[src/rtl/rank_pipe_pkg.sv]
// Shared definitions for the rank pipeline stages.
// Holds the default payload widths and the serial-number rank compare
// used both here and by the downstream PIFO.
package rank_pipe_pkg;

  localparam int unsigned FLOW_ID_WIDTH = 16;
  localparam int unsigned RANK_WIDTH    = 16;
  localparam int unsigned META_WIDTH    = 16;

  // a precedes b when the modular difference a-b is negative
  function automatic logic rank_lt(input logic [RANK_WIDTH-1:0] a,
                                   input logic [RANK_WIDTH-1:0] b);
    logic [RANK_WIDTH-1:0] diff;
    diff = a - b;
    return diff[RANK_WIDTH-1];
  endfunction

endpackage

[src/rtl/fallthrough_small_fifo.sv]
// Small fall-through FIFO: the head entry is presented on dout the cycle
// after it is written, with no read request needed.
// Ports: clk, rst_n (async, active-low), wr_en/din (write is dropped when
// full, even if a read happens in the same cycle), rd_en (ignored when
// empty), dout (zero while empty), full, empty.
module fallthrough_small_fifo #(
  parameter int unsigned WIDTH          = 48,
  parameter int unsigned MAX_DEPTH_BITS = 4
) (
  input  logic             clk,
  input  logic             rst_n,
  input  logic             wr_en,
  input  logic [WIDTH-1:0] din,
  input  logic             rd_en,
  output logic [WIDTH-1:0] dout,
  output logic             full,
  output logic             empty
);

  localparam int unsigned DEPTH = 1 << MAX_DEPTH_BITS;
  localparam int unsigned CNT_W = MAX_DEPTH_BITS + 1;

  logic [WIDTH-1:0]          mem [DEPTH];
  logic [MAX_DEPTH_BITS-1:0] wr_ptr;
  logic [MAX_DEPTH_BITS-1:0] rd_ptr;
  logic [CNT_W-1:0]          count;
  logic                      do_wr_c;
  logic                      do_rd_c;

  assign full    = (count == CNT_W'(DEPTH));
  assign empty   = (count == '0);
  assign do_wr_c = wr_en & ~full;
  assign do_rd_c = rd_en & ~empty;
  assign dout    = empty ? '0 : mem[rd_ptr];

  // storage array, no reset needed: entries are only visible via count
  always_ff @(posedge clk) begin
    if (do_wr_c) mem[wr_ptr] <= din;
  end

  // pointers and occupancy
  always_ff @(posedge clk or negedge rst_n) begin
    if (!rst_n) begin
      wr_ptr <= '0;
      rd_ptr <= '0;
      count  <= '0;
    end else begin
      if (do_wr_c) wr_ptr <= wr_ptr + MAX_DEPTH_BITS'(1);
      if (do_rd_c) rd_ptr <= rd_ptr + MAX_DEPTH_BITS'(1);
      case ({do_wr_c, do_rd_c})
        2'b10:   count <= count + CNT_W'(1);
        2'b01:   count <= count - CNT_W'(1);
        default: count <= count;
      endcase
    end
  end

endmodule

[src/rtl/wrr_flow_table.sv]
// Per-flow scheduling state: last assigned rank, buffered packet count and
// stride for every flow, plus the registered count of active flows.
// Ports: clk, rst_n; vt (current virtual time); insert port ins_en/ins_flow
// with the combinational rank ins_rank_c; remove port rem_en/rem_flow;
// stride-write port wr_en/wr_flow/wr_data; num_active_flows.
module wrr_flow_table #(
  parameter int unsigned NUM_FLOWS = 4,
  parameter int unsigned IDX_W     = 2,
  parameter int unsigned RANK_W    = 16,
  parameter int unsigned CNT_W     = 5,
  parameter int unsigned STRIDE_W  = 8
) (
  input  logic                clk,
  input  logic                rst_n,
  input  logic [RANK_W-1:0]   vt,
  input  logic                ins_en,
  input  logic [IDX_W-1:0]    ins_flow,
  output logic [RANK_W-1:0]   ins_rank_c,
  input  logic                rem_en,
  input  logic [IDX_W-1:0]    rem_flow,
  input  logic                wr_en,
  input  logic [IDX_W-1:0]    wr_flow,
  input  logic [STRIDE_W-1:0] wr_data,
  output logic [CNT_W-1:0]    num_active_flows
);

  logic [RANK_W-1:0]   last_rank  [NUM_FLOWS];
  logic [CNT_W-1:0]    pkt_count  [NUM_FLOWS];
  logic [STRIDE_W-1:0] stride     [NUM_FLOWS];
  logic [RANK_W-1:0]   last_nxt   [NUM_FLOWS];
  logic [CNT_W-1:0]    cnt_nxt    [NUM_FLOWS];
  logic [STRIDE_W-1:0] stride_nxt [NUM_FLOWS];
  logic [CNT_W-1:0]    active_nxt;

  // an idle flow rejoins at virtual time, a busy one continues its own chain;
  // activity is judged on the registered count so a same-cycle pop is unseen
  assign ins_rank_c = ((pkt_count[ins_flow] == '0) ? vt : last_rank[ins_flow])
                      + RANK_W'(stride[ins_flow]);

  // next-state for the table; a zero stride is never stored
  always_comb begin
    last_nxt   = last_rank;
    cnt_nxt    = pkt_count;
    stride_nxt = stride;
    active_nxt = '0;
    if (ins_en) begin
      last_nxt[ins_flow] = ins_rank_c;
      cnt_nxt[ins_flow]  = cnt_nxt[ins_flow] + CNT_W'(1);
    end
    if (rem_en) cnt_nxt[rem_flow] = cnt_nxt[rem_flow] - CNT_W'(1);
    if (wr_en && (wr_data != '0)) stride_nxt[wr_flow] = wr_data;
    for (int f = 0; f < int'(NUM_FLOWS); f++) begin
      if (cnt_nxt[f] != '0) active_nxt = active_nxt + CNT_W'(1);
    end
  end

  // table registers
  always_ff @(posedge clk or negedge rst_n) begin
    if (!rst_n) begin
      for (int f = 0; f < int'(NUM_FLOWS); f++) begin
        last_rank[f] <= '0;
        pkt_count[f] <= '0;
        stride[f]    <= STRIDE_W'(1);
      end
      num_active_flows <= '0;
    end else begin
      last_rank        <= last_nxt;
      pkt_count        <= cnt_nxt;
      stride           <= stride_nxt;
      num_active_flows <= active_nxt;
    end
  end

endmodule

[src/rtl/wrr_rank.sv]
// Weighted round-robin rank computer: tags each arriving packet with a
// start-time fair-queueing rank and buffers {rank, flow, meta} for the PIFO.
// Ports: clk, rst (async, active-low); insert/flowID_in/meta_in with
// ins_ready and the one-cycle drop_out pulse; remove with head outputs
// valid_out/rank_out/flowID_out/meta_out; stride_wr_en/stride_wr_flow/
// stride_wr_data; num_active_flows.
module wrr_rank #(
  parameter int unsigned FLOW_ID_WIDTH = rank_pipe_pkg::FLOW_ID_WIDTH,
  parameter int unsigned MAX_NUM_FLOWS = 4,
  parameter int unsigned RANK_WIDTH    = rank_pipe_pkg::RANK_WIDTH,
  parameter int unsigned META_WIDTH    = rank_pipe_pkg::META_WIDTH,
  parameter int unsigned L2_MAX_DEPTH  = 4,
  parameter int unsigned STRIDE_WIDTH  = 8
) (
  input  logic                     clk,
  input  logic                     rst,
  input  logic                     insert,
  input  logic [FLOW_ID_WIDTH-1:0] flowID_in,
  input  logic [META_WIDTH-1:0]    meta_in,
  output logic                     ins_ready,
  output logic                     drop_out,
  input  logic                     remove,
  output logic                     valid_out,
  output logic [RANK_WIDTH-1:0]    rank_out,
  output logic [FLOW_ID_WIDTH-1:0] flowID_out,
  output logic [META_WIDTH-1:0]    meta_out,
  input  logic                     stride_wr_en,
  input  logic [FLOW_ID_WIDTH-1:0] stride_wr_flow,
  input  logic [STRIDE_WIDTH-1:0]  stride_wr_data,
  output logic [L2_MAX_DEPTH:0]    num_active_flows
);

  localparam int unsigned FLOW_IDX_W = (MAX_NUM_FLOWS > 1) ? $clog2(MAX_NUM_FLOWS) : 1;
  localparam int unsigned ENTRY_W    = RANK_WIDTH + FLOW_ID_WIDTH + META_WIDTH;

  logic [RANK_WIDTH-1:0] vt_r;
  logic [RANK_WIDTH-1:0] ins_rank_c;
  logic [ENTRY_W-1:0]    fifo_din;
  logic [ENTRY_W-1:0]    fifo_dout;
  logic                  fifo_full;
  logic                  fifo_empty;
  logic                  ins_acc_c;
  logic                  rem_acc_c;
  logic                  wr_acc_c;

  assign ins_ready = ~fifo_full;
  assign valid_out = ~fifo_empty;
  // full is judged on the registered occupancy, so a same-cycle pop never frees a slot
  assign ins_acc_c = insert & (flowID_in < FLOW_ID_WIDTH'(MAX_NUM_FLOWS)) & ~fifo_full;
  assign rem_acc_c = remove & ~fifo_empty;
  assign wr_acc_c  = stride_wr_en & (stride_wr_flow < FLOW_ID_WIDTH'(MAX_NUM_FLOWS));
  assign fifo_din  = {ins_rank_c, flowID_in, meta_in};
  assign {rank_out, flowID_out, meta_out} = fifo_dout;

  // virtual time follows the last dequeued rank; drop pulse for rejected inserts
  always_ff @(posedge clk or negedge rst) begin
    if (!rst) begin
      vt_r     <= '0;
      drop_out <= 1'b0;
    end else begin
      drop_out <= insert & ~ins_acc_c;
      if (rem_acc_c) vt_r <= rank_out;
    end
  end

  wrr_flow_table #(
    .NUM_FLOWS (MAX_NUM_FLOWS),
    .IDX_W     (FLOW_IDX_W),
    .RANK_W    (RANK_WIDTH),
    .CNT_W     (L2_MAX_DEPTH + 1),
    .STRIDE_W  (STRIDE_WIDTH)
  ) u_flow_table (
    .clk              (clk),
    .rst_n            (rst),
    .vt               (vt_r),
    .ins_en           (ins_acc_c),
    .ins_flow         (flowID_in[FLOW_IDX_W-1:0]),
    .ins_rank_c       (ins_rank_c),
    .rem_en           (rem_acc_c),
    .rem_flow         (flowID_out[FLOW_IDX_W-1:0]),
    .wr_en            (wr_acc_c),
    .wr_flow          (stride_wr_flow[FLOW_IDX_W-1:0]),
    .wr_data          (stride_wr_data),
    .num_active_flows (num_active_flows)
  );

  fallthrough_small_fifo #(
    .WIDTH          (ENTRY_W),
    .MAX_DEPTH_BITS (L2_MAX_DEPTH)
  ) u_fifo (
    .clk   (clk),
    .rst_n (rst),
    .wr_en (ins_acc_c),
    .din   (fifo_din),
    .rd_en (rem_acc_c),
    .dout  (fifo_dout),
    .full  (fifo_full),
    .empty (fifo_empty)
  );

endmodule

[config.mk]
export PLATFORM = asap7
export DESIGN_NAME = wrr_rank
export DESIGN_NICKNAME = d
export VERILOG_FILES = /design/src/rtl/rank_pipe_pkg.sv /design/src/rtl/fallthrough_small_fifo.sv /design/src/rtl/wrr_flow_table.sv /design/src/rtl/wrr_rank.sv
export SDC_FILE = /design/constraint.sdc
export NUM_CORES = 1
export LEC_CHECK = 0
export CAP_MARGIN = 20
export CELL_PAD_IN_SITES_DETAIL_PLACEMENT = 1
export CELL_PAD_IN_SITES_GLOBAL_PLACEMENT = 1
export CORE_MARGIN = 2.5
export CORE_UTILIZATION = 51
export CORNER = BC
export DETAILED_ROUTE_END_ITERATION = 12
export DONT_BUFFER_PORTS = 1
export PLACE_DENSITY = 0.9
export SYNTH_ARGS = -nofsm -noshare
export SYNTH_HDL_FRONTEND = slang
export SYNTH_SLANG_ARGS = --single-unit
[constraint.sdc]
# times in ps, capacitances in fF
create_clock -name clk -period 580 [get_ports clk]
set_clock_uncertainty 15 [all_clocks]
set_input_delay 29 -clock clk [delete_from_list [all_inputs] [get_ports clk]]
set_output_delay 29 -clock clk [all_outputs]
set_load 0.5 [all_outputs]
Word-level counts from Yosys, hierarchy flattened
Memories as Yosys holds them, arrays and structs flattened.
Index checks and enable logic that the tools add are counted.
Word-level totals
  memories: 1
  bits in registers: 151
  output and inout bits: 56
  word-level logic and storage cells: 100
  bits of input ports: 61
  RAM bits: 768
Memory list
  u_fifo.mem: depth 16, bits a word 48, read ports 1, clocked after Yosys merged registers in 0, write ports 1, RTL line fallthrough_small_fifo.sv:23  | logic [WIDTH-1:0] mem [DEPTH];
Cells by class
  reductions and logical operators: 12
  multiplexer cells: 35
  bitwise logic cells: 13
  equal/unequal tests: 3
  order comparisons: 8
  add/sub/neg operators: 10
Operators by type and width (number)
  $bwmux 64: 1
  $mux 16: 4
  $mux 48: 1
  $mux 5: 9
  $bwmux 20: 2
  $mux 20: 2
  $bmux 16 s2: 1
  $bwmux 32: 1
  $demux 16 s2: 1
  $lt 16x3->1 const B: 2
  $mux 8: 3
  $add 5x1->5 const B: 4
  $bmux 5 s2: 2
  $demux 5 s2: 2
  $reduce_bool 5->1: 4
  $add 16x8->16: 1
  $bmux 8 s2: 1
  $demux 8 s2: 1
  $logic_not 5->1: 2
  $pmux 5 s2: 1
  $sub 5x1->5 const B: 2
  $ge 3x3->1 const B: 3
  $lt 3x1->1 const B: 3
  $not 2->3: 3
  other kinds (11): 25

Logic depth before layout (Yosys ltp)
Gate-level depths: netlist of run 1.
  depth after elaboration: 21
  mapped depth: 23
  depth with buffers taken out: 20

Modules after synthesis
A second synthesis of run 1 with hierarchy kept.
Second synthesis, totals
  cell total of the unflattened synthesis: 5049
  area, all modules: 663.332 sq um
Modules (own cells, without submodules)
  fallthrough_small_fifo: seq. area each 228.877 sq um, cells each 4071, area an instance 528.919 sq um, instances 1
  wrr_flow_table: seq. area each 45.111 sq um, cells each 890, area an instance 122.457 sq um, instances 1
  wrr_rank: seq. area each 6.444 sq um, cells each 88, area an instance 11.956 sq um, instances 1

Worst setup path before layout of run 1
OpenSTA, ideal clock, no wires.
  path type: input to register
  start point: input flowID_in[0]
  end point: memory u_fifo.mem[13][47]
  data arrival time: 486.3 ps
  path buffers: 3
  setup slack: 63.6 ps
  library setup time: 15.1 ps
  stages: 23
  data required time: 549.9 ps
  cells stage by stage: BUFx2 -> BUFx2 -> NAND2x1 -> OA211x2 -> OR4x1 -> NOR3x1 -> AOI211x1 -> AO21x1 -> OA22x2 -> AOI21x1 -> MAJx2 -> MAJx2 -> OAI21x1 -> OA21x2 -> MAJx2 -> FAx1 -> OA21x2 -> AND3x1 -> AND3x1 -> AND2x2 -> XNOR2x2 -> BUFx2 -> OA21x2
On the way
  cells in the longest elaborated chain, start to end: 7
  elaborated cells on any way between the ends: 19
  those cells by class: add/sub (1); order compare (1); mux (12); bitwise (4); reduce/logical (1)
RTL lines
  from (decl): RTL line wrr_rank.sv:18  | input logic [FLOW_ID_WIDTH-1:0] flowID_in,
  $not 2->3 (implied by the code): RTL line wrr_flow_table.sv:37, wrr_flow_table.sv:38
  $bmux 5 s2: RTL line wrr_flow_table.sv:37  | assign ins_rank_c = ((pkt_count[ins_flow] == '0) ? vt : last_rank[ins_flow])
  $mux 5 (implied by the code) (2 in a row): RTL line wrr_flow_table.sv:37
  $logic_not 5->1: RTL line wrr_flow_table.sv:37
  $mux 16: RTL line wrr_flow_table.sv:37
  $add 16x8->16: RTL line wrr_flow_table.sv:38  | + RANK_W'(stride[ins_flow]);
  to (decl): RTL line fallthrough_small_fifo.sv:23
Parallel ways exist; a longest one is shown, timed or not. The select of a mux whose other input is x is not followed.

Final worst setup path of run 1
  start point: input flowID_in[1]
  end point: memory u_fifo.mem[10][47]
The elaborated chain is that of the path after synthesis.

==> impl_metrics.toml, run 1 <==
[power]
leakage_nw = 463
p_per_area_mw_per_mm2 = 11300
vdd_ir_drop_max_uv = 5600

[floorplan]
dieArea_mm2 = 0.00162
chipWidth_um = 40.3
die_h_um = 40.3
ioPinCount = 117
coreArea_mm2 = 0.00123
initial_core_util = 0.518
row_count = 129

[critical_path]
worstSetupStartpointType = "primary input"
r2r-end = "u_fifo.mem[10][47]$_DFFE_PP_"
cp_cell_sequence = "BUFx2 -> BUFx2 -> INVx1 -> OA211x2 -> OR4x1 -> NOR3x1 -> AOI211x1 -> AO21x1 -> OA22x2 -> AOI21x1 -> MAJx2 -> MAJx2 -> OAI21x1 -> OA21x2 -> MAJx2 -> FAx1 -> OA21x2 -> AND3x1 -> AND3x1 -> AND2x2 -> XNOR2x2 -> OA21x2"
slowest_stage = "OA211x2"
arrival_ps = 627
reg2reg_from = "u_flow_table.pkt_count[12]$_DFF_PN0_"
cpPeakStageDelay_ps = 48
setup.worst_path.end_class = "flip-flop"
r2r_setup_slack_ps = 36
crit_required_ps = 638
worst-r2r-cell-count = 20
critical_path_class = "in2reg"
crit_fanout = 26

[clock_tree]
cts_max_path_buffers = 3
numCtsBuffers = 47
cts_tree = "done"
root_buffer = "BUFx8"
clkLatencyLatePin_ps = 85
postCtsSetupRepairBufs = 0
cts.sink_count = 917
ctsHtreeMaxLevel = 2
cts.reportedPaths.clkPinSlew_ps = 17

[hold_path]
min_to = "u_fifo.mem[15][11]$_DFFE_PP_"
holdCritPathClass = "in2reg"
min_from = "meta_in[11]"
hold_depth = 6

[yosys]
ys_seq_area_frac = 0.442
ys_types = 45
ys_ff_latch = 917
yosys_warnings = 1
synth-async-reset-ratio = 0.162
ys.flop_type = "DFFHQNx1"
avgSynthCellArea_um2 = 0.129
syn_inst = 4916
synthesis.area_um2 = 635

[run_status]
outcome = "finished with violations"
violations = "slew limit"

[grt]
gr-max-usage-layer = "M2"
grt_pass1_wl_um = 23100
use_m4 = 0.0245
grt_max_degree = 150
grt_pass1_vias = 41000
grt_usage = 0.110
grtUsagem3 = 0.240
m2_usage = 0.248
grt.overflow.total = 0

[sta]
period_needed_ps = 569
finalMaxSlewViolations = 29
rsz0062_at_grt = "false"
tightest_slew_ps = 329
fin_crit_sh = 0.981
max_slew_margin = -0.0296
setup_violations = 0
fmax_mhz = 1760
setup-tns-final_ps = 0
finalHoldViolCount = 0

[routing]
routed_wl_um = 15300
drc = 0
ant_nets = 0
via_per_inst = 8.23
vias = 44100
first_iter_violations = 958
wl_per_cell_um = 2.86
dr.pass1.iters = 5

[placement]
gp_congestion = 0.581
placed_area_um2 = 627
dp_hpwl_um = 8860
numPortBuffers = 0

[cells_and_area]
drive_above_1_share = 0.364
synthToLayoutAreaGrowth_pct = 4.94
nets = 5066
mostFrequentLayoutCells = "768 x DFFHQNx1, 751 x OA21x2, 738 x NAND2x1, 433 x AO21x1, 415 x INVx1"
final_area_um2 = 666
diodes = 0
final_common_cell = "DFFHQNx1"

[flow_run]
maxCapViolations = 0
[critical path: cells and delay by family]
| family | cells | cell delay, ps |
|---|---|---|
| buffers and inverters | 3 | 108 |
| xor gates and xnor gates | 1 | 41 |
| and+or+nand+nor | 5 | 129 |
| adders and majority gates | 4 | 86 |
| AOI/OAI and AO/OA | 9 | 208 |
[what timing repair did]
action                                  4_1_cts  5_1_grt
hold buffers                                247        1
hold endpoints to repair                    559        1
endpoints found under the setup margin        0        0
[area by class of cell]
| class | count | area (um^2) |
|---|---|---|
| well taps | 323 | 9.42 |
| inverters | 418 | 18.3 |
| clock buffers | 70 | 18.5 |
| clock inverters | 16 | 2.04 |
| fillers | 8153 | 560 |
| flip-flops and latches | 917 | 280 |
| tie cells | 151 | 6.60 |
| multi-input cells | 3153 | 306 |
| repair buffers | 313 | 25.1 |
[worst max-delay path by stage]
stage | from | to | slack, ps | depth (start not counted)
6_report | flowID_in[1] | u_fifo.mem[10][47]$_DFFE_PP_ | 11 | 22
5_1_grt | flowID_in[1] | u_flow_table.last_rank[31]$_DFFE_PN0P_ | 3 | 22
4_1_cts | flowID_in[1] | u_flow_table.last_rank[31]$_DFFE_PN0P_ | 31 | 22
3_5_place_dp | flowID_in[1] | u_fifo.mem[1][47]$_DFFE_PP_ | 22 | 20
3_3_place_gp | flowID_in[1] | u_fifo.mem[1][47]$_DFFE_PP_ | 29 | 20
2_1_floorplan | flowID_in[0] | u_fifo.mem[13][47]$_DFFE_PP_ | 64 | 23
[registers in the layout, summed over array words and instances (netlist names)]
| signal | flops |
|---|---|
| u_fifo.mem | 768 |
| u_fifo.rd_ptr | 4 |
| u_flow_table.pkt_count | 20 |
| u_flow_table.num_active_flows | 3 |
| u_fifo.wr_ptr | 4 |
| u_flow_table.last_rank | 64 |
| vt_r | 16 |
| u_flow_table.stride | 32 |
| drop_out | 1 |
| u_fifo.count | 5 |
[layer usage]
metal | part of all wire | routed length [um] | vias up
M1 | - | - | 16200
M2 | 0.35 | 5390 | 25000
M3 | 0.51 | 7810 | 2578
M4 | 0.11 | 1730 | 251
M5 | 0.024 | 367 | 4
M6 | 0.00065 | 10 | 4
M7 | 0 | 0 | -
[power by group]
part	switching [mW]	internal (mW)	total (mW)	leakage, nW
registers	0.0633	2.43	2.50	125
clock network	0.880	0.925	1.80	19.6
logic	1.75	1.51	3.26	318
[metrics by stage]
step	total power, mW	hold WS [ps]	setup WS [ps]	cells	utilization
finish	7.56	4.97	11.2	5361	0.543
floorplan	5.34	-11.8	63.6	5065	-
CTS	7.51	0.360	31.3	5360	0.543
detailed placement	5.73	5.02	22.0	5027	0.511
global placement	5.71	4.96	28.7	5027	0.511
global route	7.72	3.99	3.29	5361	0.543
[logic make-up (layout without fill, tap and decap cells)]
family / Yosys count / after routing / synth area share
buffers and inverters: 844 / 817 / 0.0780
AO/OA/AOI/OAI: 1611 / 1611 / 0.261
other: 2 / 151 / 0.000138
AND/OR/NAND/NOR: 1496 / 1496 / 0.207
flip-flops: 917 / 917 / 0.442
XOR/XNOR: 37 / 37 / 0.00944
adder cells (fa/ha/maj): 9 / 9 / 0.00232
[synthesized netlist by cell type (3+ instances only)]
cell,count,area (um^2)
AOI211x1,8,1.40
AO22x1,4,0.525
NAND2x1,752,65.8
AO221x1,6,0.875
OR5x1,7,0.816
BUFx2,421,30.7
OA22x2,3,0.437
OR2x2,33,2.89
NOR2x1,222,19.4
OR4x1,18,1.84
FAx1,4,0.816
BUFx3,3,0.262
INVx1,418,18.3
AND2x2,242,21.2
OAI21x1,17,1.98
XNOR2x2,22,3.53
OA211x2,339,39.5
OA21x2,751,76.6
AOI22x1,6,0.875
AOI21x1,33,3.85
DFFASRHQNx1,149,56.5
AO21x1,433,37.9
DFFHQNx1,768,224
OR3x1,155,13.6
XNOR2x1,4,0.700
MAJx2,5,0.656
AND3x1,59,5.16
AO32x1,3,0.350
XOR2x2,11,1.76
No activity file was read; power rests on OpenSTA's default activity.
==> run 2: changes to the inputs <==
Settings changed: PLACE_DENSITY 0.9 to default, PLACE_DENSITY_LB_ADDON from default to 0.1.
==> impl_metrics.toml, run 2 (synthesis results as in run 1) <==
[critical_path]
crit_start = "u_fifo.rd_ptr[0]$_DFFE_PN0P_"
worst-r2r-cell-count = 20
critical_path.most_common_cell = "OA21x2"
slowest_stage = "DFFASRHQNx1"
cpPeakStageDelay_ps = 88
crit_required_ps = 536
worstSetupStartpointType = "flip-flop"
crit_fanout = 108
critical_path_class = "reg2out"
setup.worst_path.end_class = "primary output"
reg2reg_from = "u_flow_table.pkt_count[14]$_DFF_PN0_"
arrival_ps = 540
cp_cell_sequence = "BUFx3 -> BUFx6f -> AND2x2 -> AO21x1 -> OA21x2 -> OA21x2 -> OR3x1 -> INVx1 -> OA21x2"

[clock_tree]
postCtsSetupRepairBufs = 0
ctsHtreeMaxLevel = 2
root_buffer = "BUFx8"
clkLatencyLatePin_ps = 84
cts_tree = "done"
cts.sink_count = 917
numCtsBuffers = 48
cts_max_path_buffers = 3
cts.reportedPaths.clkPinSlew_ps = 15

[cells_and_area]
reg_top3 = "u_fifo.mem: 768 flops, u_flow_table.last_rank: 64 flops, u_flow_table.stride: 32 flops"
final_area_um2 = 668
diodes = 0
final_util = 0.545
regMostFlops = "u_fifo.mem"
largest_reg_flops = 768
drive_above_1_share = 0.366
fillers = 8403
nets = 5081
layout.cells.non_filler = 5377
mostFrequentLayoutCells = "768 x DFFHQNx1, 751 x OA21x2, 736 x NAND2x1, 433 x AO21x1, 415 x INVx1"
synthToLayoutAreaGrowth_pct = 5.25
final_common_cell = "DFFHQNx1"

[placement]
pre_cts_slack_ps = 46.9
placed_area_um2 = 628
placed_cells = 5035
numPortBuffers = 0
dp_hpwl_um = 9090
gp_congestion = 0.561

[sta]
setup_violations = 1
setup-tns-final_ps = -4.49
tightest_slew_ps = 317
fin_ws_ps = -4.49
fin_crit_sh = 1.01
fmax_mhz = 1710
period_needed_ps = 584
rsz0062_at_grt = "false"
finalMaxSlewViolations = 0
finalHoldViolCount = 0
max_slew_margin = 0.00953
holdWs_ps = 6.87

[grt]
grt.overflow.total = 0
grt_usage = 0.112
grt_pass1_vias = 39400
grt_pass1_wl_um = 23100
grt_max_degree = 150

[routing]
routed_wl_um = 15600
drc = 0
ant_nets = 0
wl_per_cell_um = 2.90
dr.pass1.iters = 4
via_per_inst = 8.11
vias = 43600
first_iter_violations = 860

[floorplan]
dieArea_mm2 = 0.00162
coreArea_mm2 = 0.00123
chipWidth_um = 40.3
row_count = 129
initial_core_util = 0.518
die_h_um = 40.3
ioPinCount = 117

[run_status]
outcome = "finished with violations"
violations = "setup timing"

[flow_run]
maxCapViolations = 0

[power]
leakage_nw = 466
p_total_mw = 7.61
p_per_area_mw_per_mm2 = 11400
vdd_ir_drop_max_uv = 6190

[hold_path]
holdCritPathClass = "in2async"
-- run 2: cell count changes in the layout (fill, tap and decap cells not counted), moves of 2 or more --
| cell | previous run | this run |
|---|---|---|
| BUFx5 | 0 | 2 |
| NAND2x2 | 14 | 16 |
| NAND2x1 | 738 | 736 |
| BUFx8 | 10 | 7 |
| BUFx2 | 252 | 256 |
| INVx3 | 11 | 9 |
| BUFx3 | 45 | 50 |
| CKINVDCx16 | 2 | 0 |
| BUFx4f | 4 | 8 |
| BUFx6f | 20 | 23 |
| BUFx16f | 42 | 45 |
-- run 2: cell type report --
type | instances | area [um^2] | share of cell area
tie | 151 | 6.60 | 0.00989
tap | 323 | 9.42 | 0.0141
clock buffer | 75 | 19.7 | 0.0295
sequential | 917 | 280 | 0.420
clock inverter | 13 | 1.18 | 0.00177
timing repair buffer | 327 | 26.7 | 0.0400
inverter | 418 | 18.3 | 0.0275
multi-input combinational | 3153 | 306 | 0.458
-- run 2: path summary, 6_finish.rpt --
check	endpoint	slack, ps
worst max-delay path	meta_out[15]	-4
worst min-delay path	u_flow_table.pkt_count[18]$_DFF_PN0_	7
worst max register to register	u_fifo.mem[15][47]$_DFFE_PP_	54
worst min register to register	u_fifo.mem[13][12]$_DFFE_PP_	20
max in group asynchronous	u_flow_table.stride[24]$_DFFE_PN1P_	417
min in group clk	u_flow_table.stride[6]$_DFFE_PN0P_	11
-- run 2: timing repair --
action | CTS | global route
endpoints found under the setup margin | 0 | 0
endpoints found under the hold margin | 544 | 0
hold buffers | 253 | 0
-- run 2: power breakdown --
part,switching [mW],internal [mW]
Clock,0.871,0.967
Combinational,1.75,1.52
Sequential,0.0674,2.43
Total,2.69,4.93
-- run 2: routing by layer --
metal  up-vias  global-route usage  routed length, um
M1       16300                   -                  -
M2       25200               0.263               6190
M3        1905               0.236               7720
M4         222              0.0251               1320
M5           0              0.0179                358
M6           0                   0                  0
M7           -                   0                  0
-- run 2: critical path, delay by kind of cell, from the launching register on --
| kind | cells | cell delay (ps) |
|---|---|---|
| AOI/OAI and AO/OA | 4 | 71 |
| buffers and inverters | 3 | 94 |
| and+or+nand+nor | 2 | 80 |
| DFF | 1 | 88 |
==> run 3: changes to the inputs <==
Settings changed: RECOVER_POWER from default to 100, SLEW_MARGIN from default to 25.
==> impl_metrics.toml, run 3 (synthesis results as in run 1) <==
[sta]
tightest_slew_ps = 573
finalMaxSlewViolations = 236
finalHoldViolCount = 0
setup-tns-final_ps = 0
fin_crit_sh = 0.989
rsz0062_at_grt = "false"
max_slew_margin = -0.791
period_needed_ps = 573
fmax_mhz = 1740
setup_violations = 0

[cells_and_area]
synthToLayoutAreaGrowth_pct = 4.94
final_common_cell = "DFFHQNx1"
fillers = 8423
diodes = 0
regMostFlops = "u_fifo.mem"
nets = 5082
drive_above_1_share = 0.363
reg_top3 = "u_fifo.mem: 768 flops, u_flow_table.last_rank: 64 flops, u_flow_table.stride: 32 flops"
mostFrequentLayoutCells = "768 x DFFHQNx1, 751 x NAND2x1, 751 x OA21x2, 434 x AO21x1, 415 x INVx1"
largest_reg_flops = 768

[floorplan]
ioPinCount = 117
chipWidth_um = 40.3
coreArea_mm2 = 0.00123
initial_core_util = 0.518
row_count = 129
die_h_um = 40.3
dieArea_mm2 = 0.00162

[clock_tree]
cts.reportedPaths.clkPinSlew_ps = 14
ctsHtreeMaxLevel = 2
root_buffer = "BUFx8"
numCtsBuffers = 48
postCtsSetupRepairBufs = 0
cts_tree = "done"
ctsHoldBuffers = 253
cts.sink_count = 917
cts_max_path_buffers = 3
clkLatencyLatePin_ps = 84

[routing]
first_iter_violations = 863
via_per_inst = 8.11
vias = 43600
ant_nets = 0
routed_wl_um = 15600
drc = 0
dr.pass1.iters = 4
wl_per_cell_um = 2.90

[power]
seq_power_share = 0.329
vdd_ir_drop_max_uv = 6190
p_per_area_mw_per_mm2 = 11400
comb_power_share = 0.430
p_switching_mw = 2.68
leakage_nw = 462
clkPwrFrac = 0.241
switching_share = 0.352
p_int_mw = 4.93
p_total_mw = 7.62

[critical_path]
arrival_ps = 529
crit_fanout = 78
crit_required_ps = 536
crit_start = "u_fifo.rd_ptr[0]$_DFFE_PN0P_"
setup.worst_path.end_class = "primary output"
worstSetupStartpointType = "flip-flop"
reg2reg_from = "u_fifo.count[1]$_DFFE_PN0P_"
critical_path_class = "reg2out"

[grt]
grt_usage = 0.112
grt_pass1_wl_um = 23100
grt_pass1_vias = 39400
grt_max_degree = 150
grt.overflow.total = 0

[hold_path]
min_from = "stride_wr_data[6]"
holdCritPathClass = "in2reg"

[placement]
dp_hpwl_um = 9090
numPortBuffers = 0
gp_congestion = 0.561

[run_status]
violations = "capacitance limit, slew limit"
outcome = "finished with violations"

[flow_run]
maxCapViolations = 3
run 3: path summary, 6_finish.rpt:
kind	to	slack, ps	depth (start not counted)
min	u_flow_table.stride[6]$_DFFE_PN0P_	11	7
min reg2reg	u_fifo.mem[13][12]$_DFFE_PP_	21	1
min in group asynchronous	u_flow_table.pkt_count[18]$_DFF_PN0_	85	6
max reg2reg	u_fifo.mem[13][13]$_DFFE_PP_	18	12
max	meta_out[1]	7	10
max in group asynchronous	u_flow_table.stride[24]$_DFFE_PN1P_	231	6
run 3: final cells by class:
| type | instances | area, um^2 | area share |
|---|---|---|---|
| inverters | 418 | 18.3 | 0.0275 |
| multi-input cells | 3153 | 305 | 0.458 |
| well taps | 323 | 9.42 | 0.0141 |
| repair buffers | 328 | 25.6 | 0.0385 |
| clock buffers | 75 | 19.7 | 0.0296 |
| flip-flops and latches | 917 | 280 | 0.421 |
| tie cells | 151 | 6.60 | 0.00992 |
| clock inverters | 13 | 1.18 | 0.00177 |
run 3: power groups by stage:
| stage | clock network (mW) | registers, mW | logic, mW |
|---|---|---|---|
| 2_1_floorplan | 0 | 2.56 | 2.78 |
| 3_3_place_gp | 0 | 2.58 | 3.20 |
| 3_5_place_dp | 0 | 2.58 | 3.21 |
| 4_1_cts | 1.85 | 2.50 | 3.27 |
| 5_1_grt | 1.92 | 2.50 | 3.42 |
| 6_report | 1.84 | 2.50 | 3.28 |
run 3: per-layer routing:
metal	wire (um)	track usage	share of wire	vias to the layer above
M6	0	0	0	0
M1	-	-	-	16300
M5	360	0.0179	0.023	0
M7	0	0	0	-
M2	6160	0.263	0.40	25100
M3	7700	0.236	0.49	2005
M4	1360	0.0251	0.087	212
run 3: worst max-delay path: stages, from the launching register on:
cell,delay [ps]
DFFASRHQNx1,89
BUFx3,46
BUFx6f,38
BUFx16f,42
AND2x2,33
AO21x1,16
OA21x2,18
OA21x2,14
OR3x1,21
INVx1,8
OA21x2,23
run 3: stage by stage:
stage | utilization | cells | cell area (um^2) | hold slack [ps] | setup WS (ps)
final | 0.543 | 5378 | 666 | 11.2 | 6.62
after global routing | 0.543 | 5378 | 666 | 3.98 | 7.05
after CTS | 0.545 | 5376 | 668 | 0.732 | 48.2
after detailed placement | 0.512 | 5035 | 628 | 5.08 | 46.9
after global placement | 0.512 | 5035 | 628 | 4.96 | 47.1
after floorplan | - | 5065 | 641 | -11.8 | 63.6
